[src/rtl/keypad_gear_input_pkg.sv]
// Shared constants for the keypad / gear selector path.
// Gear codes match the 4-bit characters the display unit consumes.
package keypad_gear_input_pkg;

  localparam logic [3:0] GEAR_P    = 4'd3;
  localparam logic [3:0] GEAR_R    = 4'd6;
  localparam logic [3:0] GEAR_N    = 4'd9;
  localparam logic [3:0] GEAR_D    = 4'd12;
  localparam logic [3:0] KEY_NONE  = 4'd0;
  localparam logic [3:0] KEY_MULTI = 4'd15;

  typedef enum logic [1:0] {
    ST_IDLE      = 2'd0,
    ST_PRESS_CHK = 2'd1,
    ST_HELD      = 2'd2,
    ST_REL_CHK   = 2'd3
  } deb_state_e;

  function automatic logic is_gear(input logic [3:0] k);
    return (k == GEAR_P) || (k == GEAR_R) || (k == GEAR_N) || (k == GEAR_D);
  endfunction

endpackage

[src/rtl/keypad_matrix_scan.sv]
// Keypad matrix scanner: 2-flop row synchronizer, column counter and
// per-frame key code.
// Ports:
//   clk, rst        clock, synchronous active-high reset
//   tick_scan       scan strobe; samples current column then advances
//   key_row         raw active-low rows (asynchronous)
//   key_col         active-low column drive, one bit low
//   frame_done      high in the cycle of the tick that samples the last column
//   frame_code      valid with frame_done: 0 none, 1..12 single key, 15 multiple
module keypad_matrix_scan
  import keypad_gear_input_pkg::*;
#(
  parameter int NUM_COLS = 3,
  parameter int NUM_ROWS = 4
) (
  input  logic                clk,
  input  logic                rst,
  input  logic                tick_scan,
  input  logic [NUM_ROWS-1:0] key_row,
  output logic [NUM_COLS-1:0] key_col,
  output logic                frame_done,
  output logic [3:0]          frame_code
);

  localparam logic [NUM_COLS-1:0] COL_ONE  = NUM_COLS'(1);
  localparam logic [1:0]          COL_LAST = 2'(NUM_COLS - 1);

  logic [NUM_ROWS-1:0] sync1_q, sync2_q;
  logic [1:0]          col_idx_q, col_idx_d;
  // Partial frame: saturating key count (0,1,2+) and code of the first key seen
  logic [1:0]          acc_cnt_q, acc_cnt_d;
  logic [3:0]          acc_code_q, acc_code_d;
  logic [1:0]          frm_cnt;
  logic [3:0]          frm_code;

  always_comb begin
    col_idx_d  = col_idx_q;
    acc_cnt_d  = acc_cnt_q;
    acc_code_d = acc_code_q;
    // Column 0 starts a fresh frame, so stale accumulator contents never leak
    frm_cnt  = (col_idx_q == 2'd0) ? 2'd0 : acc_cnt_q;
    frm_code = (col_idx_q == 2'd0) ? KEY_NONE : acc_code_q;
    for (int r = 0; r < NUM_ROWS; r++) begin
      if (!sync2_q[r]) begin
        if (frm_cnt == 2'd0) frm_code = 4'(r * NUM_COLS + int'(col_idx_q) + 1);
        if (frm_cnt != 2'd2) frm_cnt = frm_cnt + 2'd1;
      end
    end
    if (tick_scan) begin
      acc_cnt_d  = frm_cnt;
      acc_code_d = frm_code;
      col_idx_d  = (col_idx_q == COL_LAST) ? 2'd0 : col_idx_q + 2'd1;
    end
    frame_done = tick_scan && (col_idx_q == COL_LAST);
    case (frm_cnt)
      2'd0:    frame_code = KEY_NONE;
      2'd1:    frame_code = frm_code;
      default: frame_code = KEY_MULTI;
    endcase
    key_col = ~(COL_ONE << col_idx_q);
  end

  always_ff @(posedge clk) begin
    if (rst) begin
      sync1_q    <= '0;
      sync2_q    <= '0;
      col_idx_q  <= 2'd0;
      acc_cnt_q  <= 2'd0;
      acc_code_q <= KEY_NONE;
    end else begin
      sync1_q    <= key_row;
      sync2_q    <= sync1_q;
      col_idx_q  <= col_idx_d;
      acc_cnt_q  <= acc_cnt_d;
      acc_code_q <= acc_code_d;
    end
  end

endmodule

[src/rtl/keypad_gear_input.sv]
// Keypad input path: scans and debounces the 3x4 keypad, emits one event per
// press and owns the gear selector with its speed interlock.
// Ports:
//   clk, rst      clock, synchronous active-high reset
//   tick_scan     scan strobe shared with the display scan
//   key_row       raw active-low rows;  key_col  active-low column drive
//   speed         vehicle speed for the gear interlock
//   key_code      last accepted key (0 = none since reset)
//   key_valid     one-cycle pulse per accepted press
//   key_pressed   debounced key held
//   gear_char     current gear (3 P, 6 R, 9 N, 12 D)
//   gear_reject   one-cycle pulse when the interlock refuses a gear key
module keypad_gear_input
  import keypad_gear_input_pkg::*;
#(
  parameter int NUM_COLS        = 3,
  parameter int NUM_ROWS        = 4,
  parameter int DEBOUNCE_FRAMES = 4
) (
  input  logic                clk,
  input  logic                rst,
  input  logic                tick_scan,
  input  logic [NUM_ROWS-1:0] key_row,
  input  logic [7:0]          speed,
  output logic [NUM_COLS-1:0] key_col,
  output logic [3:0]          key_code,
  output logic                key_valid,
  output logic                key_pressed,
  output logic [3:0]          gear_char,
  output logic                gear_reject
);

  localparam logic [3:0] DEB_N = 4'(DEBOUNCE_FRAMES);

  logic       frame_done;
  logic [3:0] frame_code;

  keypad_matrix_scan #(.NUM_COLS(NUM_COLS), .NUM_ROWS(NUM_ROWS)) u_scan (
    .clk        (clk),
    .rst        (rst),
    .tick_scan  (tick_scan),
    .key_row    (key_row),
    .key_col    (key_col),
    .frame_done (frame_done),
    .frame_code (frame_code)
  );

  deb_state_e state_q, state_d;
  logic [3:0] cand_q, cand_d;
  logic [3:0] cnt_q, cnt_d;
  logic [3:0] key_code_q, key_code_d;
  logic       key_valid_q, key_valid_d;
  logic       key_pressed_q, key_pressed_d;
  logic [3:0] gear_q, gear_d;
  logic       gear_reject_q, gear_reject_d;
  logic       gear_ok;

  always_comb begin
    state_d       = state_q;
    cand_d        = cand_q;
    cnt_d         = cnt_q;
    key_code_d    = key_code_q;
    key_valid_d   = 1'b0;
    key_pressed_d = key_pressed_q;
    gear_d        = gear_q;
    gear_reject_d = 1'b0;

    if (frame_done) begin
      case (state_q)
        ST_IDLE: begin
          if (frame_code != KEY_NONE && frame_code != KEY_MULTI) begin
            state_d = ST_PRESS_CHK;
            cand_d  = frame_code;
            cnt_d   = 4'd1;
          end
        end
        ST_PRESS_CHK: begin
          if (frame_code == cand_q) begin
            if (cnt_q + 4'd1 == DEB_N) begin
              state_d       = ST_HELD;
              cnt_d         = 4'd0;
              key_code_d    = cand_q;
              key_valid_d   = 1'b1;
              key_pressed_d = 1'b1;
            end else begin
              cnt_d = cnt_q + 4'd1;
            end
          end else begin
            state_d = ST_IDLE;
            cnt_d   = 4'd0;
          end
        end
        ST_HELD: begin
          // Any non-empty frame (including a second key) just keeps the hold
          if (frame_code == KEY_NONE) begin
            state_d = ST_REL_CHK;
            cnt_d   = 4'd1;
          end
        end
        default: begin // ST_REL_CHK
          if (frame_code == KEY_NONE) begin
            if (cnt_q + 4'd1 == DEB_N) begin
              state_d       = ST_IDLE;
              cnt_d         = 4'd0;
              key_pressed_d = 1'b0;
            end else begin
              cnt_d = cnt_q + 4'd1;
            end
          end else begin
            state_d = ST_HELD;
            cnt_d   = 4'd0;
          end
        end
      endcase
    end

    // Interlock: N always; re-selecting the current gear is a silent no-op;
    // D from N or D while moving; anything else needs a standstill.
    gear_ok = (key_code_q == GEAR_N) || (key_code_q == gear_q) || (speed == 8'd0) ||
              ((key_code_q == GEAR_D) && (gear_q == GEAR_N || gear_q == GEAR_D));
    if (key_valid_q && is_gear(key_code_q)) begin
      if (gear_ok) gear_d        = key_code_q;
      else         gear_reject_d = 1'b1;
    end
  end

  always_ff @(posedge clk) begin
    if (rst) begin
      state_q       <= ST_IDLE;
      cand_q        <= KEY_NONE;
      cnt_q         <= 4'd0;
      key_code_q    <= KEY_NONE;
      key_valid_q   <= 1'b0;
      key_pressed_q <= 1'b0;
      gear_q        <= GEAR_P;
      gear_reject_q <= 1'b0;
    end else begin
      state_q       <= state_d;
      cand_q        <= cand_d;
      cnt_q         <= cnt_d;
      key_code_q    <= key_code_d;
      key_valid_q   <= key_valid_d;
      key_pressed_q <= key_pressed_d;
      gear_q        <= gear_d;
      gear_reject_q <= gear_reject_d;
    end
  end

  assign key_code    = key_code_q;
  assign key_valid   = key_valid_q;
  assign key_pressed = key_pressed_q;
  assign gear_char   = gear_q;
  assign gear_reject = gear_reject_q;

endmodule
[config.mk]
export PLATFORM = asap7
export DESIGN_NAME = keypad_gear_input
export DESIGN_NICKNAME = d
export VERILOG_FILES = /design/src/rtl/keypad_gear_input_pkg.sv /design/src/rtl/keypad_matrix_scan.sv /design/src/rtl/keypad_gear_input.sv
export SDC_FILE = /design/constraint.sdc
export NUM_CORES = 1
export LEC_CHECK = 0
export BUFFER_PORTS_ARGS = -buffer_cell BUFx2_ASAP7_75t_R
export CORE_UTILIZATION = 45
export CORNER = BC
export CTS_CLUSTER_DIAMETER = 5
export DETAILED_ROUTE_END_ITERATION = 8
export HOLD_SLACK_MARGIN = 5.0
export PLACE_DENSITY = 0.65
export SYNTH_ARGS = -nofsm -noshare
export SYNTH_HDL_FRONTEND = slang
export SYNTH_SLANG_ARGS = --single-unit
[constraint.sdc]
# times in ps, capacitances in fF
create_clock -name clk -period 582 [get_ports clk]
set_input_delay 116.4 -clock clk [delete_from_list [all_inputs] [get_ports clk]]
set_output_delay 116.4 -clock clk [all_outputs]
set_load 1 [all_outputs]
==> results of run 1 <==
metrics by stage:
step / power, µW / instances / worst slack [ps]
after detailed placement: 166 / 369 / 188
final: 233 / 376 / 184
after floorplan: 160 / 288 / 238
after global routing: 240 / 376 / 176
after CTS: 234 / 376 / 190
after global placement: 166 / 369 / 193
sequential cells by signal, summed over array words and instances, names as in the netlist:
name / cells
u_scan.col_idx_q: 2
cnt_q: 4
state_q: 2
cand_q: 4
u_scan.sync1_q: 4
key_valid: 1
key_pressed: 1
gear_reject: 1
gear_char: 4
key_code: 4
u_scan.acc_cnt_q: 2
u_scan.sync2_q: 4
u_scan.acc_code_q: 4
layer usage:
| layer | wire, µm | share of wire (%) |
|---|---|---|
| M7 | 0 | 0 |
| M6 | 0 | 0 |
| M5 | 22 | 3.4 |
| M4 | 58 | 8.9 |
| M3 | 305 | 47 |
| M2 | 266 | 41 |
logic make-up after synthesis:
logic type / synth area share [%]
AO/OA/AOI/OAI: 32.2
XOR/XNOR: 4.94
buffers and inverters: 7.31
flip-flops: 29.7
AND/OR/NAND/NOR: 25.9
cell usage after synthesis, drive strengths merged:
library cell / number / area (µm²)
XOR2: 6 / 0.962
NOR2: 17 / 1.49
BUF: 11 / 0.977
AOI22: 6 / 0.875
AOI211: 4 / 0.700
NOR3: 2 / 0.321
OAI21: 6 / 0.700
AOI21: 8 / 0.933
AND5: 1 / 0.292
OR5: 2 / 0.233
AO222: 1 / 0.175
INV: 37 / 1.68
AO21: 20 / 1.76
OA211: 17 / 1.98
AO221: 3 / 0.437
AND3: 15 / 1.31
OR2: 5 / 0.525
OA21: 13 / 1.33
NAND2: 18 / 1.57
AO22: 6 / 0.846
OA31: 2 / 0.437
AND4: 7 / 0.729
DFFHQN: 37 / 10.8
AOI221: 1 / 0.204
AO211: 1 / 0.233
OR4: 4 / 0.408
AO31: 2 / 0.467
OA22: 1 / 0.146
XNOR2: 5 / 0.831
AND2: 15 / 1.31
OR3: 8 / 0.714
NAND3: 3 / 0.481
AO32: 4 / 0.467
area by class of cell:
| class | instances | area share [%] |
|---|---|---|
| flip-flops and latches | 37 | 26.9 |
| well taps | 64 | 4.65 |
| multi-input cells | 203 | 57.0 |
| repair buffers | 28 | 5.08 |
| clock buffers | 7 | 2.29 |
| inverters | 37 | 4.17 |
path summary, 6_finish.rpt:
check	from	end	slack, ps	depth (start not counted)
hold reg to reg	u_scan.sync1_q[2]	u_scan.sync2_q[2]	34	1
hold / removal	u_scan.sync1_q[2]	u_scan.sync2_q[2]	34	1
setup / recovery	u_scan.col_idx_q[1]	cnt_q[2]	184	12
setup reg to reg	u_scan.col_idx_q[1]	cnt_q[2]	184	12
where the power goes:
part | internal, µW | switching [µW] | leakage [µW]
sequential | 98.8 | 5.69 | 0.00595
combinational | 25.8 | 32.2 | 0.0185
clock | 38.5 | 32.4 | 0.000761
total | 163 | 70.3 | 0.0252
worst max-delay path: cells and delay by family, from the launching register on:
kind	cells	cell delay, ps
flops	1	74
buf+inv	1	11
compound gates	6	161
simple gates	5	137
==> results.sh, run 1 <==
export IMPL_cts_tree="done"
export IMPL_fp_dieArea_um2=121
export IMPL_cts_buffers=5
export IMPL_synth_warnings=1
export IMPL_p_leak_uw=0.0252
export IMPL_routed_wl_um=653
export IMPL_grt_overflow_total=0
export IMPL_fillers=433
export IMPL_clkSinkCount=37
export IMPL_crit_fanout=15
export IMPL_design_area_um2=40.2
export IMPL_fin_tns_setup_ps=0
export IMPL_portBuffers=28
export IMPL_die_height_um=11.0
export IMPL_worst_ep_required_time_ps=614
export IMPL_cts_resized=0
export IMPL_slowest_stage="DFFHQNx1"
export IMPL_fin_crit_sh_pct=68.3
export IMPL_critical_path_class="reg -> reg"
export IMPL_drc=0
export IMPL_period_minus_slack_ps=398
export IMPL_n_antenna_cell=0
export IMPL_syn2layout_area_growth_pct=10.6
export IMPL_multi_input_area_um2=22.9
export IMPL_whs_ps=33.7
export IMPL_ir_worst_vdd_mv=1.24
export IMPL_critPathMaxStageDelay_ps=74
export IMPL_crit_chain="AND2x2 -> INVx3 -> AND4x2 -> NOR3x1 -> NAND2x1 -> AO22x1 -> AO22x2 -> OA31x2 -> AO31x2 -> AND4x1 -> OA21x2 -> OA21x2"
export IMPL_outcome="finished clean"
export IMPL_syn_area_per_cell_um2=0.126
export IMPL_use_m2_pct=16.2
export IMPL_cts_clk_slew_worst_paths_ps=25
export IMPL_nets=327
export IMPL_final_cell_mix="DFFHQNx1, INVx1, BUFx2"
export IMPL_syn_nets=303
export IMPL_drive_gt1_share_pct=35.6
export IMPL_grt_usage_pct=6.67
export IMPL_gp_congestion=0.555
export IMPL_ant_nets=0
export IMPL_start_util_pct=47.2
export IMPL_startpoint_type="flip-flop"
export IMPL_layout_commonest_cell="DFFHQNx1"
export IMPL_synthCells=288
export IMPL_pin_count=29
export IMPL_yosysSeqAreaShare_pct=29.7
export IMPL_fmax_mhz=2520
export IMPL_cts_setup_buffers=0
export IMPL_worst_slew_pin_slew_ps=118
export IMPL_rsz0062_at_grt="no"
export IMPL_post_route_util_pct=52.2
export IMPL_drv_slew=0
export IMPL_finalSetupViolCount=0
export IMPL_clk_latency_ps=39
export IMPL_ys_seq_elements=37
export IMPL_vias=2686
export IMPL_netlist_area_um2=36.3
export IMPL_busiest_layer="M2"
export IMPL_max_cap_viol_count=0
export IMPL_dieWidth_um=11.0
export IMPL_drt_pass1_iterations=4
export IMPL_cts_root_buf="BUFx2"
export IMPL_end_kind="flip-flop"
export IMPL_grt_pass1_vias=2398
export IMPL_cp_data_arrival_time_ps=430
export IMPL_grt_max_degree=27
export IMPL_drt_iter0_drc=70
export IMPL_use_m4_pct=2.41
export IMPL_num_rows=32
export IMPL_postCtsHoldBufs=0
export IMPL_skew_ps=3.85
export IMPL_htreeDepth=2
export IMPL_core_area_um2=77.0
export IMPL_grt_pass1_wl_um=1080
export IMPL_place_area_um2=39.2
export IMPL_clk_path_buf_depth=2
export IMPL_synth_distinct_cells=42
export IMPL_relSlewSlack_pct=63.2
export IMPL_avgViaCountPerCell=7.14
export IMPL_powerDensity_mw_per_mm2=5810
export IMPL_m3_usage_pct=12.1
export IMPL_hold_class="reg -> reg"
export IMPL_cp_common_cell="OA21x2"
export IMPL_ff_latch_area_um2=10.8
export IMPL_hold_violations=0
export IMPL_wire_per_inst_um=1.74
export IMPL_hpwl_um=504
Note: power is estimated with default switching activity, not from simulation.
==> run 2: changes to the inputs <==
--- a/config.mk
+++ b/config.mk
@@ -5,13 +5,13 @@
 export SDC_FILE = /design/constraint.sdc
 export NUM_CORES = 1
 export LEC_CHECK = 0
+export ABC_AREA = 1
 export BUFFER_PORTS_ARGS = -buffer_cell BUFx2_ASAP7_75t_R
 export CORE_UTILIZATION = 45
 export CORNER = BC
 export CTS_CLUSTER_DIAMETER = 5
 export DETAILED_ROUTE_END_ITERATION = 8
 export HOLD_SLACK_MARGIN = 5.0
-export PLACE_DENSITY = 0.65
 export SYNTH_ARGS = -nofsm -noshare
 export SYNTH_HDL_FRONTEND = slang
 export SYNTH_SLANG_ARGS = --single-unit
==> constraint.sdc (replaced) <==
# times in ps, capacitances in fF
create_clock -name clk -period 370 [get_ports clk]
set_input_delay 74 -clock clk [delete_from_list [all_inputs] [get_ports clk]]
set_output_delay 74 -clock clk [all_outputs]
set_load 1 [all_outputs]
==> run 2 against run 1 <==
  * The flow now finishes with violations (negative setup slack)
  * Critical path depth up 8
  * Cell area rose by 31%
  * Critical path type unchanged
  * Clock skew up 0.13 ps
  * Via count rose by 17%
  * Critical endpoint is now key_code[2]
==> results.sh, run 2 <==
export IMPL_drt_iter0_drc=31
export IMPL_worst_slew_pin_slew_ps=87.6
export IMPL_grt_pass1_vias=2810
export IMPL_max_cap_viol_count=0
export IMPL_drc=0
export IMPL_grt_overflow_total=0
export IMPL_final_cell_mix="BUFx3, INVx1, NAND2x1"
export IMPL_drv_slew=0
export IMPL_ir_worst_vdd_mv=3.63
export IMPL_syn2layout_area_growth_pct=24.5
export IMPL_cts_root_buf="BUFx2"
export IMPL_critical_path_class="reg -> reg"
export IMPL_synth_warnings=1
export IMPL_ys_async_sr_fraction_pct=0
export IMPL_portBuffers=28
export IMPL_cts_buffers=5
export IMPL_dieWidth_um=11.7
export IMPL_drt_pass1_iterations=3
export IMPL_vias=3146
export IMPL_synth_commonest_cells="INVx1, NAND2x1, NOR2x1"
export IMPL_n_antenna_cell=0
export IMPL_clkSinkCount=37
export IMPL_fmax_mhz=2680
export IMPL_power_switching_share_pct=42.4
export IMPL_fin_cells=516
export IMPL_end_kind="flip-flop"
export IMPL_period_minus_slack_ps=373
export IMPL_cts_clk_slew_worst_paths_ps=28
export IMPL_power_switching_uw=267
export IMPL_hold_violations=0
export IMPL_skew_ps=3.98
export IMPL_p_leak_uw=0.0353
export IMPL_pre_cts_slack_ps=-2.62
export IMPL_pin_count=29
export IMPL_startpoint_type="flip-flop"
export IMPL_crit_fanout=7
export IMPL_cts_tree="done"
export IMPL_finalSetupViolCount=9
export IMPL_routed_wl_um=785
export IMPL_yosysSeqAreaShare_pct=25.5
export IMPL_grt_max_degree=21
export IMPL_grt_pass1_wl_um=1270
export IMPL_yosysMostFrequentCell="INVx1"
export IMPL_synth_distinct_cells=34
export IMPL_start_util_pct=46.3
export IMPL_powerDensity_mw_per_mm2=12000
export IMPL_synthTopCellsByArea="DFFHQNx1, AOI21x1, NAND2x1, NOR2x1, OAI21x1"
export IMPL_grt_usage_pct=7.03
export IMPL_seq_power_share_pct=26.8
export IMPL_wire_per_inst_um=1.52
export IMPL_comb_power_share_pct=57.5
export IMPL_relSlewSlack_pct=72.6
export IMPL_hold_class="reg -> reg"
export IMPL_netlist_area_um2=42.3
export IMPL_hpwl_um=637
export IMPL_fin_crit_sh_pct=101
export IMPL_htreeDepth=2
export IMPL_whs_path_depth=1
export IMPL_synth_top_area_share_pct=25.5
export IMPL_r2r_cells=20
export IMPL_yosys_area_top_type="DFFHQNx1"
export IMPL_p_int_uw=363
export IMPL_cp_data_arrival_time_ps=405
export IMPL_nets=460
export IMPL_p_clk_share_pct=15.7
export IMPL_ys_seq_elements=37
export IMPL_fin_ws_ps=-2.69
export IMPL_rsz0062_at_grt="yes"
export IMPL_clk_path_buf_depth=2
export IMPL_violations="negative setup slack"
export IMPL_clk_latency_ps=40
export IMPL_synthCells=351
export IMPL_drive_gt1_share_pct=37.2
export IMPL_gp_congestion=0.565
export IMPL_core_area_um2=91.3
export IMPL_die_height_um=11.7
export IMPL_ys_flop_type="DFFHQNx1"
export IMPL_syn_area_per_cell_um2=0.121
export IMPL_syn_nets=366
export IMPL_fp_dieArea_um2=137
export IMPL_avgViaCountPerCell=6.10
export IMPL_layout_commonest_cell="BUFx3"
export IMPL_outcome="finished, violations left"
export IMPL_worst_ep_required_time_ps=402
export IMPL_dp_cells=482
export IMPL_post_route_util_pct=57.7
export IMPL_num_rows=35
export IMPL_ant_nets=0
-- run 2: cells by family after synthesis --
family                    after synthesis  share of synthesized area [%]
and+or+nand+nor                       139                           34.7
AOI/OAI and AO/OA                     100                           27.4
buffers and inverters                  65                           8.51
DFF                                    37                           25.5
xor gates and xnor gates               10                           3.86
-- run 2: metal layers --
layer / wire, µm / track usage, %
M7: 0 / 0
M6: 0 / 0
M5: 11 / 1.22
M4: 57 / 1.97
M3: 375 / 13.3
M2: 341 / 17.7
-- run 2: path summary, 6_finish.rpt --
check / to / startpoint / slack, ps
worst max-delay path: key_code[2] / u_scan.col_idx_q[1] / -3
worst min-delay path: u_scan.sync2_q[2] / u_scan.sync1_q[2] / 33
worst max register to register: key_code[2] / u_scan.col_idx_q[1] / -3
worst min register to register: u_scan.sync2_q[2] / u_scan.sync1_q[2] / 33
-- run 2: critical path, cell delays in order (launching register included) --
cell and delay (ps):
DFFHQNx2 53, BUFx3 19, AOI22x1 13, NOR2x1 14, OAI21x1 17, XOR2x1 28, XOR2x2 40, INVx4 8
NAND2x2 19, BUFx3 18, OAI21x1 10, BUFx3 17, NOR3x1 10, OAI21x1 9, AOI21x1 14, NAND2x1 9
INVx1 12, NAND2x2 9, BUFx6f 15, AOI21x1 9, OA21x2 18
-- run 2: metrics by stage --
stage / hold slack (ps) / area, µm² / TNS [ps] / total power, µW
floorplan: 32.8 / 42.3 / -40.1 / 420
global placement: 33.0 / 49.3 / -0.835 / 497
detailed placement: 33.5 / 49.3 / -13.4 / 497
CTS: 34.3 / 50.3 / 0 / 596
global route: 35.1 / 52.7 / -193 / 651
finish: 32.8 / 52.7 / -17.7 / 630
-- run 2: repair_timing --
item                                    in CTS  in global routing
setup buffers                                2                 24
endpoints found under the hold margin        0                  0
hold buffers                                 0                  0
gates cloned                                 0                  0
pin swaps                                    3                 23
gates resized for setup                      0                  7
endpoints found under the setup margin       7                 15
-- run 2: layout make-up --
cell class | instances | area, µm²
Fill cell | 481 | 38.7
Multi-Input combinational cell | 249 | 28.0
Sequential cell | 37 | 10.8
Timing Repair Buffer | 97 | 8.49
Inverter | 55 | 2.58
Tap cell | 70 | 2.04
Clock buffer | 6 | 0.598
Clock inverter | 2 | 0.204
-- run 2: power by group through the flow --
stage	Combinational (µW)	Clock, µW	Sequential [µW]
CTS	326	101	169
finish	362	98.8	169
detailed placement	322	0	175
global placement	322	0	175
global route	377	105	170
floorplan	247	0	172
==> run 3: changes to the inputs <==
==> constraint.sdc (replaced) <==
# times in ps, capacitances in fF
create_clock -name clk -period 445 [get_ports clk]
set_input_delay 89 -clock clk [delete_from_list [all_inputs] [get_ports clk]]
set_output_delay 89 -clock clk [all_outputs]
set_load 1 [all_outputs]
==> run 3 against run 2 <==
  * The run now ends clean
  * Non-clock buffer count fell by 63
  * Clock power fell by 0.5%
  * Critical path depth fell by 2
  * Combinational power fell by 38%
  * Fmax fell by 9.9%
  * Sequential share of layout area rose by 2.5 points
  * Die area did not move
  * Critical path type unchanged
==> results.sh, run 3 (synthesis results as in run 2) <==
export IMPL_nets=397
export IMPL_num_rows=35
export IMPL_fin_tns_setup_ps=0
export IMPL_clkSinkCount=37
export IMPL_startpoint_type="flip-flop"
export IMPL_cts_tree="done"
export IMPL_ant_nets=0
export IMPL_path_delay_family="simple AND/OR/NAND/NOR gates"
export IMPL_whs_ps=34.1
export IMPL_drv_slew=0
export IMPL_p_leak_uw=0.0287
export IMPL_n_antenna_cell=0
export IMPL_finalSetupViolCount=0
export IMPL_routed_wl_um=727
export IMPL_comb_power_share_pct=48.3
export IMPL_start_util_pct=46.3
export IMPL_fp_dieArea_um2=137
export IMPL_grt_pass1_wl_um=1210
export IMPL_worst_ep_required_time_ps=476
export IMPL_m4_length_um=51
export IMPL_final_cell_mix="INVx1, NAND2x1, NOR2x1"
export IMPL_power_switching_uw=204
export IMPL_core_area_um2=91.3
export IMPL_crit_chain="AOI21x1 -> NAND2x1 -> INVx1 -> OAI21x1 -> XOR2x1 -> XOR2x2 -> INVx4 -> NAND2x2 -> NAND2x2 -> OAI21x1 -> NAND2x2 -> NOR2x2 -> NAND2x2 -> AOI21x1 -> NOR2x2 -> INVx5 -> AO21x1 -> AOI21x1"
export IMPL_cts_clk_slew_worst_paths_ps=28
export IMPL_cp_common_cell="NAND2x2"
export IMPL_clk_latency_ps=40
export IMPL_wire_per_inst_um=1.60
export IMPL_postCtsHoldBufs=0
export IMPL_slowest_stage="DFFHQNx1"
export IMPL_relSlewSlack_pct=71.5
export IMPL_hpwl_um=608
export IMPL_grt_pass1_vias=2607
export IMPL_die_height_um=11.7
export IMPL_avgViaCountPerCell=6.37
export IMPL_dp_cells=445
export IMPL_cts_root_buf="BUFx2"
export IMPL_seq_power_share_pct=30.5
export IMPL_m3WireLength_um=329
export IMPL_critical_path_class="reg -> reg"
export IMPL_htreeDepth=2
export IMPL_syn2layout_area_growth_pct=10.8
export IMPL_layout_commonest_cell="INVx1"
export IMPL_vias=2884
export IMPL_hold_class="reg -> reg"
export IMPL_power_switching_share_pct=44.1
export IMPL_outcome="finished clean"
export IMPL_drive_gt1_share_pct=25.8
export IMPL_power_total_uw=462
export IMPL_ir_worst_vdd_mv=2.25
export IMPL_drt_iter0_drc=51
export IMPL_drt_pass1_iterations=3
export IMPL_dieWidth_um=11.7
export IMPL_pin_count=29
export IMPL_powerDensity_mw_per_mm2=9860
export IMPL_hp_start="u_scan.sync1_q[2]"
export IMPL_skew_ps=4.66
export IMPL_clk_path_buf_depth=2
export IMPL_grt_usage_pct=6.72
export IMPL_gp_congestion=0.594
export IMPL_cp_data_arrival_time_ps=445
export IMPL_cts_resized=0
export IMPL_p_int_uw=258
export IMPL_fmax_mhz=2420
export IMPL_portBuffers=28
export IMPL_fin_cells=453
export IMPL_critPathMaxStageDelay_ps=60
export IMPL_cp_num_buf_inv=3
export IMPL_period_minus_slack_ps=414
export IMPL_grt_overflow_total=0
export IMPL_hold_violations=0
export IMPL_startpoint="u_scan.col_idx_q[1]"
export IMPL_rsz0062_at_grt="no"
export IMPL_crit_fanout=8
export IMPL_p_clk_share_pct=21.3
export IMPL_cts_setup_buffers=0
export IMPL_grt_max_degree=21
export IMPL_max_cap_viol_count=0
export IMPL_reg2reg_from="u_scan.col_idx_q[1]"
export IMPL_fin_crit_sh_pct=92.9
export IMPL_drc=0
export IMPL_wl_m2_um=330
export IMPL_end_kind="flip-flop"
export IMPL_cts_buffers=5
export IMPL_worst_slew_pin_slew_ps=91.3
-- run 3: cell types whose count changed in the layout (fill, tap and decap cells not counted), moves of 2 or more --
cell    delta
BUFx3     -56
BUFx6f     -7
INVx1      +2
INVx2      -2
INVx5      -2
-- run 3: layout make-up --
cell class,instances,area [µm²]
fill,487,44.5
multi-input combinational,249,27.9
sequential,37,10.8
timing repair buffer,34,2.57
inverter,55,2.55
tap,70,2.04
clock buffer,7,0.919
clock inverter,1,0.0729
-- run 3: per-stage QoR --
stage / utilization [%] / setup slack [ps] / cell area, µm²
final: 51.3 / 31.4 / 46.9
after global routing: 51.3 / 12.2 / 46.9
after CTS: 51.3 / 34.3 / 46.9
after detailed placement: 50.2 / 35.8 / 45.9
after global placement: 50.2 / 39.7 / 45.9
after floorplan: - / 65.4 / 42.3
-- run 3: path summary, 6_finish.rpt --
check	endpoint	slack, ps	depth (start not counted)
worst min register to register	u_scan.sync2_q[2]	34	1
worst max-delay path	cnt_q[2]	31	18
worst min-delay path	u_scan.sync2_q[2]	34	1
worst max register to register	cnt_q[2]	31	18
-- run 3: power by group through the flow --
| stage | logic (µW) | clock network (µW) | registers, µW |
|---|---|---|---|
| 2_1_floorplan | 205 | 0 | 143 |
| 3_3_place_gp | 224 | 0 | 146 |
| 3_5_place_dp | 223 | 0 | 146 |
| 4_1_cts | 224 | 99.0 | 141 |
| 5_1_grt | 233 | 102 | 141 |
| 6_report | 223 | 98.3 | 141 |
-- run 3: metal layers --
metal  up-vias  track usage [%]  part of all wire [%]
M7           -                0                     0
M6           0                0                     0
M5           0             1.61                   2.1
M4          18             1.70                   7.0
M3         110             12.2                    45
M2        1547             17.3                    45
M1        1209                -                     -
